<file path="config.mk">
export PLATFORM = asap7
export DESIGN_NAME = res_wr_port_flat
export DESIGN_NICKNAME = d
export VERILOG_FILES = /design/src/rtl/res_wr_port_if.sv /design/src/rtl/res_wr_port.sv /design/src/flat_wrapper.sv
export SDC_FILE = /design/constraint.sdc
export NUM_CORES = 2
export LEC_CHECK = 0
export BUFFER_PORTS_ARGS = -buffer_cell BUFx2_ASAP7_75t_R
export CAP_MARGIN = 20
export CORE_AREA = 1.5 1.5 47.6 47.8
export CORNER = BC
export DETAILED_ROUTE_END_ITERATION = 12
export DIE_AREA = 0 0 49.1 49.3
export MAX_ROUTING_LAYER = M5
export PLACE_DENSITY = 0.53
export SYNTH_ARGS = -nofsm -noshare
export SYNTH_HDL_FRONTEND = slang
export SYNTH_SLANG_ARGS = --single-unit
</file>
<file path="constraint.sdc">
# times in ps, capacitances in fF
create_clock -name clk -period 280 [get_ports clk]
set_clock_uncertainty 10 [all_clocks]
set_input_delay 14 -clock clk [delete_from_list [all_inputs] [get_ports clk]]
set_output_delay 14 -clock clk [all_outputs]
set_load 3 [all_outputs]
</file>
<file path="src/rtl/res_wr_port_if.sv">
// res_wr_port_if: 256-bit result word stream with valid/ready handshake
interface res_wr_port_if;
  logic [255:0] data_i;
  logic         data_valid;
  logic         data_ready;
  modport master (output data_i, data_valid, input data_ready);
  modport slave  (input data_i, data_valid, output data_ready);
endinterface

</file>
<file path="src/rtl/res_wr_port.sv">
// res_wr_port: scatters 256-bit result words round-robin into four 128-bit bank pairs
module res_wr_port #(
  parameter logic [14:0] BASE_ADDR = 15'd0
) (
  input  logic          clk,
  input  logic          rst_n,
  input  logic          res_wr_port_start,
  input  logic [17:0]   res_len,
  res_wr_port_if.slave  bus,
  output logic          bwe_0,
  output logic          bwe_1,
  output logic          bwe_2,
  output logic          bwe_3,
  output logic          bwe_4,
  output logic          bwe_5,
  output logic          bwe_6,
  output logic          bwe_7,
  output logic [14:0]   bwaddr_0,
  output logic [14:0]   bwaddr_1,
  output logic [14:0]   bwaddr_2,
  output logic [14:0]   bwaddr_3,
  output logic [14:0]   bwaddr_4,
  output logic [14:0]   bwaddr_5,
  output logic [14:0]   bwaddr_6,
  output logic [14:0]   bwaddr_7,
  output logic [127:0]  bwdata_0,
  output logic [127:0]  bwdata_1,
  output logic [127:0]  bwdata_2,
  output logic [127:0]  bwdata_3,
  output logic [127:0]  bwdata_4,
  output logic [127:0]  bwdata_5,
  output logic [127:0]  bwdata_6,
  output logic [127:0]  bwdata_7,
  output logic          busy,
  output logic          done
);
  typedef enum logic [1:0] {IDLE, RUN, DONE} state_t;
  state_t state, state_nxt;
  logic [17:0] cnt, len;
  logic [7:0] we;
  logic [14:0] wa [8];
  logic [127:0] wd [8];
  logic start_ok, acc, last;
  logic [14:0] addr;
  assign start_ok = (state == IDLE) && res_wr_port_start;
  assign acc = bus.data_valid && bus.data_ready;
  assign last = cnt == len - 18'd1;
  assign addr = BASE_ADDR + cnt[16:2];
  // state register
  always_ff @(posedge clk or negedge rst_n)
    if (!rst_n) state <= IDLE;
    else state <= state_nxt;
  // next state and state-decoded outputs; a zero-length start skips straight to DONE
  always_comb begin
    state_nxt = state;
    if (start_ok) state_nxt = (res_len == 18'd0) ? DONE : RUN;
    else if (state == RUN && acc && last) state_nxt = DONE;
    else if (state == DONE) state_nxt = IDLE;
    bus.data_ready = state == RUN;
    busy = state != IDLE;
    done = state == DONE;
  end
  // word counter and latched length; length only captured on an accepted start
  always_ff @(posedge clk or negedge rst_n)
    if (!rst_n) begin
      cnt <= '0;
      len <= '0;
    end else if (start_ok) begin
      cnt <= '0;
      len <= res_len;
    end else if (acc) begin
      cnt <= cnt + 18'd1;
    end
  // one-cycle bank writes; unwritten banks keep their last address and data
  always_ff @(posedge clk or negedge rst_n)
    if (!rst_n) begin
      we <= '0;
      for (int b = 0; b < 8; b++) begin
        wa[b] <= '0;
        wd[b] <= '0;
      end
    end else begin
      we <= acc ? 8'(8'b11 << {cnt[1:0], 1'b0}) : 8'd0;
      for (int b = 0; b < 8; b++)
        if (acc && cnt[1:0] == 2'(b / 2)) begin
          wa[b] <= addr;
          wd[b] <= (b % 2 == 1) ? bus.data_i[255:128] : bus.data_i[127:0];
        end
    end
  assign {bwe_7, bwe_6, bwe_5, bwe_4, bwe_3, bwe_2, bwe_1, bwe_0} = we;
  assign bwaddr_0 = wa[0];
  assign bwaddr_1 = wa[1];
  assign bwaddr_2 = wa[2];
  assign bwaddr_3 = wa[3];
  assign bwaddr_4 = wa[4];
  assign bwaddr_5 = wa[5];
  assign bwaddr_6 = wa[6];
  assign bwaddr_7 = wa[7];
  assign bwdata_0 = wd[0];
  assign bwdata_1 = wd[1];
  assign bwdata_2 = wd[2];
  assign bwdata_3 = wd[3];
  assign bwdata_4 = wd[4];
  assign bwdata_5 = wd[5];
  assign bwdata_6 = wd[6];
  assign bwdata_7 = wd[7];
endmodule

</file>
<file path="src/flat_wrapper.sv">
// flat-port wrapper written by rule: the top's interface ports become plain ports
module res_wr_port_flat 
#(
  parameter logic [14:0] BASE_ADDR = 15'd0
)
  (clk, rst_n, res_wr_port_start, res_len, bwe_0, bwe_1, bwe_2, bwe_3, bwe_4, bwe_5, bwe_6, bwe_7, bwaddr_0, bwaddr_1, bwaddr_2, bwaddr_3, bwaddr_4, bwaddr_5, bwaddr_6, bwaddr_7, bwdata_0, bwdata_1, bwdata_2, bwdata_3, bwdata_4, bwdata_5, bwdata_6, bwdata_7, busy, done, bus_data_i, bus_data_valid, bus_data_ready);
  res_wr_port_if bus_i ();
  input  logic clk;
  input  logic rst_n;
  input  logic res_wr_port_start;
  input  logic [17:0] res_len;
  output logic bwe_0;
  output logic bwe_1;
  output logic bwe_2;
  output logic bwe_3;
  output logic bwe_4;
  output logic bwe_5;
  output logic bwe_6;
  output logic bwe_7;
  output logic [14:0] bwaddr_0;
  output logic [14:0] bwaddr_1;
  output logic [14:0] bwaddr_2;
  output logic [14:0] bwaddr_3;
  output logic [14:0] bwaddr_4;
  output logic [14:0] bwaddr_5;
  output logic [14:0] bwaddr_6;
  output logic [14:0] bwaddr_7;
  output logic [127:0] bwdata_0;
  output logic [127:0] bwdata_1;
  output logic [127:0] bwdata_2;
  output logic [127:0] bwdata_3;
  output logic [127:0] bwdata_4;
  output logic [127:0] bwdata_5;
  output logic [127:0] bwdata_6;
  output logic [127:0] bwdata_7;
  output logic busy;
  output logic done;
  input wire logic [$bits(bus_i.data_i)-1:0] bus_data_i;
  input wire logic [$bits(bus_i.data_valid)-1:0] bus_data_valid;
  output wire logic [$bits(bus_i.data_ready)-1:0] bus_data_ready;
  assign bus_i.data_i = bus_data_i;
  assign bus_i.data_valid = bus_data_valid;
  assign bus_data_ready = bus_i.data_ready;
  res_wr_port #(.BASE_ADDR(BASE_ADDR)) u_core (.clk(clk), .rst_n(rst_n), .res_wr_port_start(res_wr_port_start), .res_len(res_len), .bus(bus_i), .bwe_0(bwe_0), .bwe_1(bwe_1), .bwe_2(bwe_2), .bwe_3(bwe_3), .bwe_4(bwe_4), .bwe_5(bwe_5), .bwe_6(bwe_6), .bwe_7(bwe_7), .bwaddr_0(bwaddr_0), .bwaddr_1(bwaddr_1), .bwaddr_2(bwaddr_2), .bwaddr_3(bwaddr_3), .bwaddr_4(bwaddr_4), .bwaddr_5(bwaddr_5), .bwaddr_6(bwaddr_6), .bwaddr_7(bwaddr_7), .bwdata_0(bwdata_0), .bwdata_1(bwdata_1), .bwdata_2(bwdata_2), .bwdata_3(bwdata_3), .bwdata_4(bwdata_4), .bwdata_5(bwdata_5), .bwdata_6(bwdata_6), .bwdata_7(bwdata_7), .busy(busy), .done(done));
endmodule
</file>
==> results.md <==
- The cell area that synthesis handed to floorplanning was 710 sq um.
- The static power due to leakage is 511 nW.
- The most numerous cell in the Yosys netlist is DFFASRHQNx1.
- The wire length per cell after detailed routing is 2.97 um.
- The fraction of the yosys area taken by sequential cells is 0.601.
- The post-detailed-placement cell area is 871 sq um.
- Ranked by instance count, the synthesized netlist is headed by DFFASRHQNx1, INVx1, AO21x1.
- The tightest hold margin is 6.41 ps.
- Max-cap violations in this run came to 0.
- The synthesized area divided by synthesized cell count is 0.144 sq um.
- Synthesis produced 4919 cells.
- The number of vias after detailed routing is 63800.
- For this run, design rule violations remaining after detail routing come to 0.
- The global placement routability congestion is 0.661.
- The worst setup path is of the register to register kind.
- The global-route wire length before repair is 39300 um.
- In this run the worst path has a maximum fanout of 37.
- The count of antenna diodes in the layout is 0.
- The setup slack of the critical path after layout is -2.58 ps.
- The run finished, with violations left.
- The CTS tree is done.
- The clock reaches the later pin of the worst-skew pair after 79 ps.
- Entering global routing, the biggest net connects 68 pins.
- Relative to the synthesized area, the layout overhead comes to 45.8%.
- Measured along the y axis, the die boundary spans 49.3 um.
- 1433 I/O pins were placed.
- The number of buffers created by CTS is 60.
- The worst path arrival time is 333 ps.
- For this run, the top clock speed supported by timing is 3540 MHz.
- The most used flip-flop cell after synthesis is DFFASRHQNx1.
- Traced cell by cell, the critical path runs through INVx2 -> OR3x2 -> BUFx3 -> OR3x4 -> INVx6 -> BUFx12f -> AND2x2 -> AO21x1.
- The share of the clock period used by the worst path is 1.01.
- The setup violation total in the final timing report is 8.
- The total area inside the core boundary comes to 0.00213 sq mm.
- For this run, the number of Yosys warnings is 1.
- The initial utilization of the core area, before any placement, comes to 0.334.
- Counting the fill cells in the layout gives 11100.
- The die covers 0.00242 sq mm.
- The cell accounting for the most synthesized area is DFFASRHQNx1.
- The kind of cell with the highest combined delay on the critical path is simple AND/OR/NAND/NOR gates.
- The master of the slowest instance on the critical path is DFFASRHQNx1.
- The total power divided by cell area is 31200 mW/mm^2.
- The number of violations reported at the end of detailed-routing iteration 0 is 1462.
- The count of buffers from port buffering is 1432.
- The total power consumption of the routed design is 0.0323 W.
- Summed over all layers, the routed wires come to 28600 um.
- The number of buffers between clock root and the deepest sink is 3.
- Excluding fillers, the count of instances in the completed layout stands at 9634.
- After clock tree synthesis, the clock-pin slew on the worst setup and hold paths is 14 ps.
- The count of nets left with antenna violations after detail routing is 0.
- The detailed-placement wirelength estimate is 20100 um.
- The final reports fail on negative setup slack.
- In this design, the stage delay of the slowest critical-path cell is 47 ps.
- After routing the design area is 0.00104 sq mm.
- The fraction of layout cells with a size suffix above 1 is 0.502.
- In the post-synthesis netlist, the biggest area contributors are DFFASRHQNx1, AO21x1, AND2x2, INVx1, BUFx2.
- The aggregate global-route resource usage is 0.177.
- The fraction of post-synthesis cell area in the top cell type by area is 0.601.
- At the pin with the least slew margin, the transition time is 225 ps.
- In the final design database the tool counted 9443 nets.
- The die boundary width is 49.1 um.
- In this run, synthesis produced a sequential element count of 1126.
- The worst pin sits at a relative slew slack of 0.298.
- The worst path required time is 330 ps.
- The number of global-route vias before repair is 55400.
- The total congestion overflow after global routing is 0.
- In this run, placement finished with an instance count of 7743.
- The cell at the root of the clock tree is BUFx16f.
- The detailed-router iteration count before antenna repair is 4.
- Setup repair after global routing could not meet its margin everywhere.
- CTS built an H-tree with a depth of 2.
- The netlist uses 33 different library cells.
- The type of destination of the critical path is a register.
- The minimum clock period after layout is 283 ps.
- The cell row count is 171.
- The share of flip-flops with an asynchronous set or reset after synthesis is 1.00.
- Clock tree synthesis found a total of 1126 sinks.
- The number of pins with negative max-slew slack in the final report was 0.
- The worst setup path is launched from a register.
- In this run the worst hold path is classified as input port to register.
- The final number of hold-violating endpoints is 0.
- Summing all multi-input logic gate instances after layout gives 211 sq um.
- The buffers plus inverters on the worst setup path is 4.
- IR analysis of the VDD net gives a maximum drop of 10.6 mV.
- Registers take 427 sq um.
- In the routed layout, each cell is associated on average with a via count of 6.62.
-- metal layers --
layer	share of wire	vias up	track usage	wire, um
M1	-	22000	-	-
M2	0.34	35500	0.296	9650
M3	0.47	5334	0.268	13300
M4	0.14	1050	0.0656	4130
M5	0.053	0	0.0400	1510
M6	0	0	-	0
M7	0	-	-	0
-- stage by stage --
| stage | setup TNS (ps) | util | worst slack (ps) |
|---|---|---|---|
| 2_1_floorplan | 0 | - | 35.2 |
| 3_3_place_gp | -119 | 0.410 | -6.49 |
| 3_5_place_dp | -230 | 0.410 | -10.6 |
| 4_1_cts | -1.34 | 0.478 | -0.614 |
| 5_1_grt | -158 | 0.487 | -8.61 |
| 6_report | -9.80 | 0.487 | -2.58 |
-- final cells by class --
cell class / instances / area share
inverters: 1104 / 0.0470
tie cells: 1126 / 0.0475
clock inverters: 12 / 0.00139
repair buffers: 3386 / 0.247
well taps: 428 / 0.0120
flip-flops and latches: 1126 / 0.412
clock buffers: 91 / 0.0291
multi-input cells: 2361 / 0.203
-- cell families (layout without fill, tap and decap cells) --
kind of cell           Yosys count  after routing  synth area share
AO/OA/AOI/OAI                 1132           1132             0.142
XOR/XNOR                        20             20           0.00456
buffers and inverters         1431           4593             0.103
flip-flops                    1126           1126             0.601
other                            1           1126         0.0000616
AND/OR/NAND/NOR               1209           1209             0.150
-- final timing paths --
path	startpoint	endpoint	slack, ps	depth (start not counted)
worst max register to register	u_core.state[1]	u_core.bwdata_3[10]	-3	8
worst max-delay path	u_core.state[1]	u_core.bwdata_3[10]	-3	8
min in group asynchronous	rst_n	u_core.bwdata_3[87]	14	6
worst min register to register	u_core.bwaddr_6[0]	u_core.bwaddr_6[0]	29	1
max in group asynchronous	rst_n	u_core.bwdata_4[66]	76	7
worst min-delay path	bus_data_i[235]	u_core.bwdata_5[107]	6	7
-- cell usage in the layout, fill, tap and decap left out, drive strengths merged --
| cell type | count |
|---|---|
| NAND2 | 78 |
| AOI21 | 6 |
| INV | 1115 |
| NOR3 | 2 |
| AO211 | 1 |
| OAI21 | 6 |
| AND5 | 2 |
| OA22 | 1 |
| OA21 | 65 |
| OR3 | 14 |
| TIEHI | 1126 |
| XNOR2 | 14 |
| BUF | 3477 |
| AND2 | 1033 |
| AND3 | 22 |
| NOR2 | 23 |
| AND4 | 8 |
| CKINVDC | 1 |
| AOI211 | 1 |
| OR2 | 7 |
| OA211 | 2 |
| NAND3 | 1 |
| OR5 | 8 |
| OR4 | 11 |
| DFFASRHQN | 1126 |
| XOR2 | 6 |
| AO21 | 1050 |
-- power breakdown --
| group | switching (W) | internal (W) | total (W) |
|---|---|---|---|
| Sequential | 0.000883 | 0.00990 | 0.0108 |
| Combinational | 0.00907 | 0.00701 | 0.0161 |
| Clock | 0.00223 | 0.00324 | 0.00547 |
| Total | 0.0122 | 0.0202 | 0.0323 |
-- worst register-to-register path, stage by stage, from the launching register on --
cell	delay (ps)
DFFASRHQNx1	47
INVx2	11
OR3x2	25
BUFx3	16
OR3x4	38
INVx6	19
BUFx12f	46
AND2x2	40
AO21x1	13
-- registers in the layout, summed over array words and instances, names as in the netlist, 128 cells and up --
name	flops
u_core.bwdata_2	128
u_core.bwdata_0	128
u_core.bwdata_7	128
u_core.bwdata_1	128
u_core.bwdata_6	128
u_core.bwdata_5	128
u_core.bwdata_4	128
u_core.bwdata_3	128
-- repair_timing --
item                                    in CTS  in global routing
pin swaps                                    2                  7
gates cloned                                 0                  6
resized for setup                            6                 36
hold buffers                              1573                203
hold endpoints to repair                  1812                225
setup buffers                                2                  5
endpoints found under the setup margin      30                270
No activity file was read; power rests on OpenSTA's default activity.
